`config.mk`:
```
export PLATFORM = ihp-sg13g2
export DESIGN_NAME = trace_capture
export DESIGN_NICKNAME = d
export VERILOG_FILES = /design/src/rtl/sccpu_trace_pkg.sv /design/src/rtl/trace_fifo.sv /design/src/rtl/trace_capture.sv
export SDC_FILE = /design/constraint.sdc
export NUM_CORES = 2
export LEC_CHECK = 0
export BUFFER_PORTS_ARGS = -buffer_cell sg13g2_buf_2
export CAP_MARGIN = 10
export CORE_UTILIZATION = 55
export CTS_CLUSTER_DIAMETER = 100
export DETAILED_ROUTE_END_ITERATION = 8
export PLACE_DENSITY = 0.78
export REMOVE_ABC_BUFFERS = 1
export SETUP_SLACK_MARGIN = 0.1
export SKIP_LAST_GASP = 1
export SYNTH_ARGS = -nofsm -noshare
export SYNTH_HDL_FRONTEND = slang
export SYNTH_SLANG_ARGS = --single-unit
```
`constraint.sdc`:
```
create_clock -name clock -period 2.8 [get_ports clock]
set_input_delay 0.56 -clock clock [delete_from_list [all_inputs] [get_ports clock]]
set_output_delay 0.56 -clock clock [all_outputs]
set_load 0.01 [all_outputs]
```
`src/rtl/sccpu_trace_pkg.sv`:
```
// ---------------------------------------------------------------------------
// sccpu_trace_pkg
// Shared definitions for the single-cycle CPU trace capture block:
//   - capture session state encoding
//   - record width and word slicing of a packed {pc, inst, alu} record
//   - serializer beat-index encoding
//   - drop counter width
// ---------------------------------------------------------------------------
package sccpu_trace_pkg;

    typedef enum logic [1:0] {
        ST_IDLE    = 2'd0,
        ST_ARMED   = 2'd1,
        ST_CAPTURE = 2'd2,
        ST_DONE    = 2'd3
    } state_t;

    localparam int WORD_W = 32;
    localparam int REC_W  = 96;
    localparam int DROP_W = 16;

    // Beat index within a record; also selects the record word on the bus.
    localparam logic [1:0] BEAT_PC   = 2'd0;
    localparam logic [1:0] BEAT_INST = 2'd1;
    localparam logic [1:0] BEAT_ALU  = 2'd2;

endpackage

```
`src/rtl/trace_fifo.sv`:
```
// ---------------------------------------------------------------------------
// trace_fifo
// Synchronous record FIFO with a registered head-of-queue output.
//   clk        : clock
//   rst        : synchronous active-high reset (pointers and occupancy)
//   push       : request to write push_data
//   push_data  : record to write
//   pop        : remove the current head (ignored when empty)
//   head       : registered copy of the oldest record (valid when !empty)
//   full/empty : occupancy flags
//   push_ok    : push accepted this cycle (a pop frees room in a full FIFO)
// DEPTH must be a power of two >= 2 so pointers wrap naturally.
// ---------------------------------------------------------------------------
module trace_fifo #(
    parameter int DEPTH = 16,
    parameter int WIDTH = 96
) (
    input  logic             clk,
    input  logic             rst,
    input  logic             push,
    input  logic [WIDTH-1:0] push_data,
    input  logic             pop,
    output logic [WIDTH-1:0] head,
    output logic             full,
    output logic             empty,
    output logic             push_ok
);

    localparam int             AW       = $clog2(DEPTH);
    localparam logic [AW:0]    FULL_CNT = (AW+1)'(DEPTH);

    logic [WIDTH-1:0] mem [DEPTH];
    logic [AW-1:0]    wr_ptr;
    logic [AW-1:0]    rd_ptr;
    logic [AW-1:0]    rd_ptr_nxt;
    logic [AW:0]      count;
    logic             pop_ok;

    assign full       = (count == FULL_CNT);
    assign empty      = (count == '0);
    assign pop_ok     = pop && !empty;
    assign push_ok    = push && (!full || pop_ok);
    assign rd_ptr_nxt = pop_ok ? rd_ptr + 1'b1 : rd_ptr;

    // Storage: data only, never reset.
    always_ff @(posedge clk) begin
        if (push_ok)
            mem[wr_ptr] <= push_data;
    end

    always_ff @(posedge clk) begin
        if (rst) begin
            wr_ptr <= '0;
            rd_ptr <= '0;
            count  <= '0;
        end else begin
            if (push_ok)
                wr_ptr <= wr_ptr + 1'b1;
            rd_ptr <= rd_ptr_nxt;
            case ({push_ok, pop_ok})
                2'b10:   count <= count + 1'b1;
                2'b01:   count <= count - 1'b1;
                default: ;
            endcase
        end
    end

    // Head register tracks mem[rd_ptr] one edge ahead. When the slot that
    // becomes the head is the one being written this edge (FIFO empty, or
    // draining its last entry), the incoming record is forwarded directly.
    always_ff @(posedge clk) begin
        if (rst)
            head <= '0;
        else if (push_ok && (rd_ptr_nxt == wr_ptr))
            head <= push_data;
        else
            head <= mem[rd_ptr_nxt];
    end

endmodule

```
`src/rtl/trace_capture.sv`:
```
// ---------------------------------------------------------------------------
// trace_capture
// Captures {pc, inst, alu_result} once per cycle starting at a trigger PC,
// buffers records in trace_fifo and serializes each record as three 32-bit
// beats (PC, Inst, Alu_Result) on a valid/ready stream.
//   clock       : clock
//   reset       : synchronous active-high reset
//   arm         : one-cycle pulse, starts a session (IDLE/DONE only)
//   trig_pc     : PC value that starts capture
//   pc/inst/alu_result : CPU state sampled every cycle
//   out_data    : current beat
//   out_valid   : out_data holds a beat
//   out_ready   : downstream accepts the beat
//   out_last    : third (Alu_Result) beat of a record
//   busy        : session active or records still buffered
//   done        : session finished
//   drop_count  : samples lost to a full FIFO (saturating)
// ---------------------------------------------------------------------------
module trace_capture #(
    parameter int DEPTH       = 16,
    parameter int MAX_SAMPLES = 64
) (
    input  logic        clock,
    input  logic        reset,
    input  logic        arm,
    input  logic [31:0] trig_pc,
    input  logic [31:0] pc,
    input  logic [31:0] inst,
    input  logic [31:0] alu_result,
    output logic [31:0] out_data,
    output logic        out_valid,
    input  logic        out_ready,
    output logic        out_last,
    output logic        busy,
    output logic        done,
    output logic [15:0] drop_count
);

    import sccpu_trace_pkg::*;

    localparam int                CNT_W     = $clog2(MAX_SAMPLES + 1);
    localparam logic [CNT_W-1:0]  LAST_SMPL = CNT_W'(MAX_SAMPLES - 1);

    function automatic logic [DROP_W-1:0] sat_inc(input logic [DROP_W-1:0] v);
        return (v == '1) ? v : v + 1'b1;
    endfunction

    state_t            state;
    logic [CNT_W-1:0]  sample_cnt;
    logic [1:0]        beat_idx;
    logic              arm_ok;
    logic              sample_vld;
    logic              push_ok;
    logic              fifo_full;
    logic              fifo_empty;
    logic              beat_xfer;
    logic              pop;
    logic [REC_W-1:0]  head;
    logic [REC_W-1:0]  rec_in;

    // ---- sample stage: decide whether this cycle is recorded ----
    assign arm_ok     = arm && ((state == ST_IDLE) || (state == ST_DONE));
    assign sample_vld = (state == ST_CAPTURE) ||
                        ((state == ST_ARMED) && (pc == trig_pc));
    assign rec_in     = {pc, inst, alu_result};

    trace_fifo #(
        .DEPTH (DEPTH),
        .WIDTH (REC_W)
    ) u_fifo (
        .clk       (clock),
        .rst       (reset),
        .push      (sample_vld),
        .push_data (rec_in),
        .pop       (pop),
        .head      (head),
        .full      (fifo_full),
        .empty     (fifo_empty),
        .push_ok   (push_ok)
    );

    // ---- serializer stage: head record split into three beats ----
    // Outputs decode only registered state, so they cannot change while a
    // beat is stalled and the next record appears right after a pop.
    assign out_valid = !fifo_empty;
    assign beat_xfer = out_valid && out_ready;
    assign pop       = beat_xfer && (beat_idx == BEAT_ALU);
    assign out_last  = out_valid && (beat_idx == BEAT_ALU);
    assign busy      = (state == ST_ARMED) || (state == ST_CAPTURE) || !fifo_empty;
    assign done      = (state == ST_DONE);

    always_comb begin
        out_data = '0;
        if (out_valid) begin
            case (beat_idx)
                BEAT_PC:   out_data = head[REC_W-1 -: WORD_W];
                BEAT_INST: out_data = head[REC_W-WORD_W-1 -: WORD_W];
                default:   out_data = head[WORD_W-1:0];
            endcase
        end
    end

    // ---- control: session FSM, sample/drop counters, beat index ----
    always_ff @(posedge clock) begin
        if (reset) begin
            state      <= ST_IDLE;
            sample_cnt <= '0;
            drop_count <= '0;
            beat_idx   <= BEAT_PC;
        end else begin
            if (beat_xfer)
                beat_idx <= (beat_idx == BEAT_ALU) ? BEAT_PC : beat_idx + 1'b1;

            if (sample_vld && !push_ok)
                drop_count <= sat_inc(drop_count);

            case (state)
                ST_IDLE, ST_DONE: begin
                    if (arm_ok) begin
                        state      <= ST_ARMED;
                        sample_cnt <= '0;
                        drop_count <= '0;
                    end
                end
                ST_ARMED, ST_CAPTURE: begin
                    // The trigger cycle counts as sample 1; the edge that
                    // records the final sample also ends the session.
                    if (sample_vld) begin
                        sample_cnt <= sample_cnt + 1'b1;
                        state      <= (sample_cnt == LAST_SMPL) ? ST_DONE : ST_CAPTURE;
                    end
                end
                default: state <= ST_IDLE;
            endcase
        end
    end

endmodule

```
-- Word-level counts from Yosys, hierarchy flattened
Memory sizes are Yosys's and may differ from the RTL's. A register that Yosys moved wholly into a read port is not among the register bits.
Cells that the tools add are included.
- $lt $le $gt $ge: 0
- equality and inequality tests: 13
- bitwise logic cells: 0
- muxes and demuxes: 18
- div/mod/pow operators: 0
- reduce and logical (&&, ||, !) cells: 23
- shifts and indexed selects: 0
- add/subtract/negate cells: 7
- multipliers: 0
- operator list (cell ; number):
    $mux W16 ; 4
    $pmux W32 S2 ; 1
    $eq A32 B32 Y1 ; 1
    $mux W32 ; 1
    $add A16 B1 Y16 const B ; 1
    $eq A16 B16 Y1 const B ; 1
    $mux W7 ; 2
    $pmux W7 S2 ; 1
    $pmux W5 S2 ; 1
    $add A4 B1 Y4 const B ; 2
    $eq A2 B2 Y1 const B ; 4
    $logic_and A1 B1 Y1 ; 8
    $add A7 B1 Y7 const B ; 1
    $eq A7 B6 Y1 const B ; 1
    $eq A2 B1 Y1 const B ; 3
    $mux W2 ; 3
    $add A5 B1 Y5 const B ; 1
    $eq A5 B5 Y1 const B ; 1
    $logic_not A5 Y1 ; 1
    $logic_or A1 B1 Y1 ; 5
    $sub A5 B1 Y5 const B ; 1
    $logic_not A2 Y1 ; 2
    $mux W4 ; 1
    $ne A2 B2 Y1 const B ; 2
    7 further kinds ; 12
- flip-flop bits (word level): 40
- RAM bits: 1536
- memories kept: 1
- memory bits (read-only): 0
- logic and storage cells: 69
- latch bits: 0
- output and inout port bits: 52
- input bits: 132
- memories (memory ; depth ; bits a word ; read ports ; clocked after memory_dff ; write ports ; line ; source):
    u_fifo.mem ; 16 ; 96 ; 1 ; 1 ; 1 ; trace_fifo.sv:32 ; logic [WIDTH-1:0] mem [DEPTH];

-- Depth between registers and ports, before layout
- word-level depth: 12
- mapped depth: 17

-- By module
Synthesis repeated with hierarchy kept, for this count alone.
- cell total of the unflattened synthesis: 8069
- area total of the unflattened synthesis: 162496.3 µm²
- modules (own cells, without submodules) (module ; times used ; area each (µm²) ; seq. area each (µm²) ; cells each):
    trace_fifo ; 1 ; 157717.1 ; 80586.6 ; 7707
    trace_capture ; 1 ; 4779.1 ; 1322.7 ; 362

-- Worst setup path before layout
Ideal clock, no wire load.
- kind: input -> register
- start point: input pc[31]
- end point: memory u_fifo.mem[13][55]
- data required time: 2678 ps
- library setup time: 122 ps
- buffers on the path: 7
- data arrival time: 2152 ps
- path slack: 525 ps
- stages on the path: 15
- path through: buf_8 -> xnor2_1 -> nand4_1 -> nor4_2 -> nand4_1 -> o21ai_1 -> buf_2 -> buf_8 -> and3_1 -> buf_4 -> and3_1 -> buf_4 -> buf_8 -> buf_8 -> mux2_1
- word-level cells in the longest chain between the ends: 6
- RTL lines (element ; line ; source):
    start: declaration ; trace_capture.sv:27 ; input logic [31:0] pc,
    $eq A32 B32 Y1 ; trace_capture.sv:64 ; ((state == ST_ARMED) && (pc == trig_pc));
    $logic_and A1 B1 Y1 ; trace_capture.sv:64 ;
    $logic_or A1 B1 Y1 ; trace_capture.sv:63 ; assign sample_vld = (state == ST_CAPTURE) ||
    $logic_and A1 B1 Y1 ; trace_fifo.sv:42 ; assign push_ok = push && (!full || pop_ok);
    $mux W1 ; trace_fifo.sv:47 ; if (push_ok)
    $mux W1 (not written as such) ; trace_fifo.sv:48 ; mem[wr_ptr] <= push_data;
    end: declaration ; trace_fifo.sv:32 ;
Every way passes these cells.

-- Final worst setup path
- start point: input pc[21]
- end point: memory u_fifo.mem[3][44]
Same word-level chain as after synthesis.

==> results.cfg <==
[status]
violations = max-fanout violations, negative setup slack
status = finished with violations

[power]
p_clk_frac = 0.383
vdd_ir_drop_max_uv = 7080
leakage_nw = 6850
power_density_nw_per_um2 = 297
internal-power_w = 0.0476
p_switching_w = 0.00876
comb_power_share = 0.035
swShare = 0.155
seqPwrFrac = 0.583

[placement]
dp_hpwl_um = 263000
dp_cells = 9499
portBuffers = 183
gp_congestion = 0.515

[sta]
hold_violations = 0
layout_setup_ws_ns = -0.141
finClkSkew_ns = 0.0168
setup_viol = 604
fin_hold_ws_ns = 0.295
fmaxAchievable_ghz = 0.340
period_minus_slack_ns = 2.94
rsz0062_at_grt = true
slew_violations = 0
slew_headroom = 0.761
layout_worst_path_cycle_share = 1.05
max_slew.worst_pin.slew_ns = 0.600
drv_fanout = 1

[floorplanning]
rows = 138
core_um2 = 273000
die_height_um = 559
initial_core_util = 0.553
taps = 0
dieArea_um2 = 313000
die_w_um = 559
io_pins = 184

[drt]
wl_um = 353000
drc = 0
wl_metal3_um = 149000
drtAntennaViolNets = 0
wirelength_metal2_um = 178000
vias = 63500
routed_via_density = 6.44
drt_pass1_iterations = 5
wl_metal4_um = 25700
wl_per_cell_um = 35.8
first_iter_violations = 5331

[grt]
antenna_found_initial = 2
grt_usage = 0.140
grt_max_degree = 17
grt_pass1_vias = 63600
grt_remaining_overflow = 0
grt_pass1_wl_um = 509000

[setup_path]
worstSetupStartpointType = input pin
path_common_cell = buf_2
cpMaxStageDelayCell = nand4_1
cp-end-kind = flip-flop
crit_fanout = 5
path_class = input pin to flip-flop
required_ns = 3.13
crit_chain = buf_2 -> xnor2_1 -> nand4_1 -> buf_2 -> nor3_2 -> nand4_1 -> o21ai_1 -> buf_2 -> and3_2 -> nand3_1 -> buf_4 -> buf_16 -> buf_16 -> buf_1 -> mux2_1
slowest_delay_ns = 0.34
cp.arrival_ns = 3.27

[clock_network]
clk_pin_slew_worst_paths_ns = 0.03
numClockSinks = 1672
clkLatencyLatePin_ns = 0.45
h-tree-depth = 5
cts_made_buffers = 260
cts_tree = built
max-clock-path-buffers = 4
cts-root-buf = buf_16

[final_layout]
nNetsFinal = 9984
final_util = 0.695
fin_cells = 9868
area_growth_pct = 25.7
insertedDiodeCount = 0
drive_gt1_frac = 0.113

[worst_hold_path]
hold_path.class = flip-flop to flip-flop

[flow_run]
max-cap-violations = 0

[logic_synthesis]
netlist_top_cells_count = mux2_1 (1717), dfrbpq_1 (1672), nand3_1 (539)
synth_seq_cells = 1672
ys.flop_type = dfrbpq_1
yosysTopAreaCellShare = 0.542
postSynthAreaPerCell_um2 = 21.2
yosysSeqAreaShare = 0.542
syn_inst = 7142
ys_warn_count = 1
syn_area_um2 = 151000
yosys.area.top_type = dfrbpq_1
synth_most_common_cell = mux2_1
synthTopCellsByArea = dfrbpq_1 (54%), mux2_1 (21%), nand3_1 (3.2%), o21ai_1 (2.4%), nand2_1 (2.1%)
ys_types = 36
## layout make-up
| class | count | area, um2 |
|---|---|---|
| clock buffers | 274 | 12400 |
| clock inverters | 4 | 38.1 |
| inverters | 67 | 367 |
| fillers | 11100 | 83200 |
| repair buffers | 1626 | 23200 |
| flip-flops and latches | 1672 | 81900 |
| tie cells | 1672 | 12100 |
| multi-input cells | 4553 | 59900 |
## metrics by stage
step / power (W) / cell area, um2 / TNS (ns) / setup WS, ns
after floorplan: 0.0341 / 154000 / -4831.06 / -16.64
after global placement: 0.0349 / 173000 / -1511.02 / -1.05
final: 0.0564 / 190000 / -15.91 / -0.141
after CTS: 0.0562 / 187000 / -37.33 / -0.0920
after detailed placement: 0.0349 / 173000 / -1558.84 / -1.07
after global routing: 0.0573 / 190000 / -338.65 / -0.348
## logic make-up (layout without fill, tap and decap cells)
kind of cell           count (synthesis)  count (layout)  synth area share
other                                  1            1672         0.0000480
multiplexers                        1766            1766             0.219
AND/OR/NAND/NOR                     1738            1738             0.103
flip-flops                          1672            1672             0.542
XOR/XNOR                              44              44           0.00423
buffers and inverters                916            1971            0.0622
AO/OA/AOI/OAI                       1005            1005            0.0696
## worst paths after layout
path | startpoint | cells past startpoint | end | slack [ns]
worst max-delay path | pc[21] | 15 | u_fifo.mem[3][44]$_DFFE_PP_ | -0.14
worst min-delay path | drop_count[9]$_SDFF_PP0_ | 2 | drop_count[9]$_SDFF_PP0_ | 0.30
worst max register to register | u_fifo.rd_ptr[1]$_SDFF_PP0_ | 13 | u_fifo.head[82]$_SDFF_PP0_ | 0.12
worst min register to register | drop_count[9]$_SDFF_PP0_ | 2 | drop_count[9]$_SDFF_PP0_ | 0.30
## power by group through the flow
stage	sequential [W]	combinational [W]	clock (W)
2_1_floorplan	0.0330	0.00105	0
3_3_place_gp	0.0331	0.00181	0
3_5_place_dp	0.0331	0.00184	0
4_1_cts	0.0328	0.00187	0.0215
5_1_grt	0.0328	0.00216	0.0223
6_report	0.0328	0.00196	0.0216
## critical path: cells and delay by family
family | cells | cell delay (ns)
buffers and inverters | 7 | 0.85
AND/OR/NAND/NOR | 5 | 1.13
multiplexers | 1 | 0.13
AO/OA/AOI/OAI | 1 | 0.28
XOR/XNOR | 1 | 0.30
## placed cells by master (no fill, tap or decap), types with 25 or more instances in the layout
cell type	n
tiehi	1672
and3_1	56
nand4_1	157
a21o_1	194
buf_2	343
buf_8	183
a21oi_2	25
nor3_1	67
a21oi_1	225
buf_4	77
buf_16	462
xnor2_1	32
buf_1	835
mux2_1	1717
nor2b_1	153
a221oi_1	107
inv_1	67
a22oi_1	55
dfrbpq_1	1672
or2_1	93
nor2_1	142
nand2_1	422
mux4_1	49
and4_1	52
nand3_1	539
o21ai_1	399
## routing by layer
metal / global-route usage / share of wire
Metal2: 0.338 / 0.50
Metal3: 0.218 / 0.42
Metal4: 0.0139 / 0.073
Metal5: 0.0000975 / 0.00091
## what timing repair did
item | 4_1_cts | 5_1_grt
hold buffers | 0 | 0
endpoints found under the setup margin | 1675 | 1689
pin swaps | 23 | 28
setup buffers | 34 | 57
gates resized for setup | 163 | 183
## sequential cells by signal, indices dropped and copies added, names as in the netlist
register	cells
u_fifo.rd_ptr	4
drop_count	16
u_fifo.mem	1536
beat_idx	2
u_fifo.wr_ptr	4
state	2
sample_cnt	7
u_fifo.count	5
u_fifo.head	96
(Power assumes the default switching activity.)
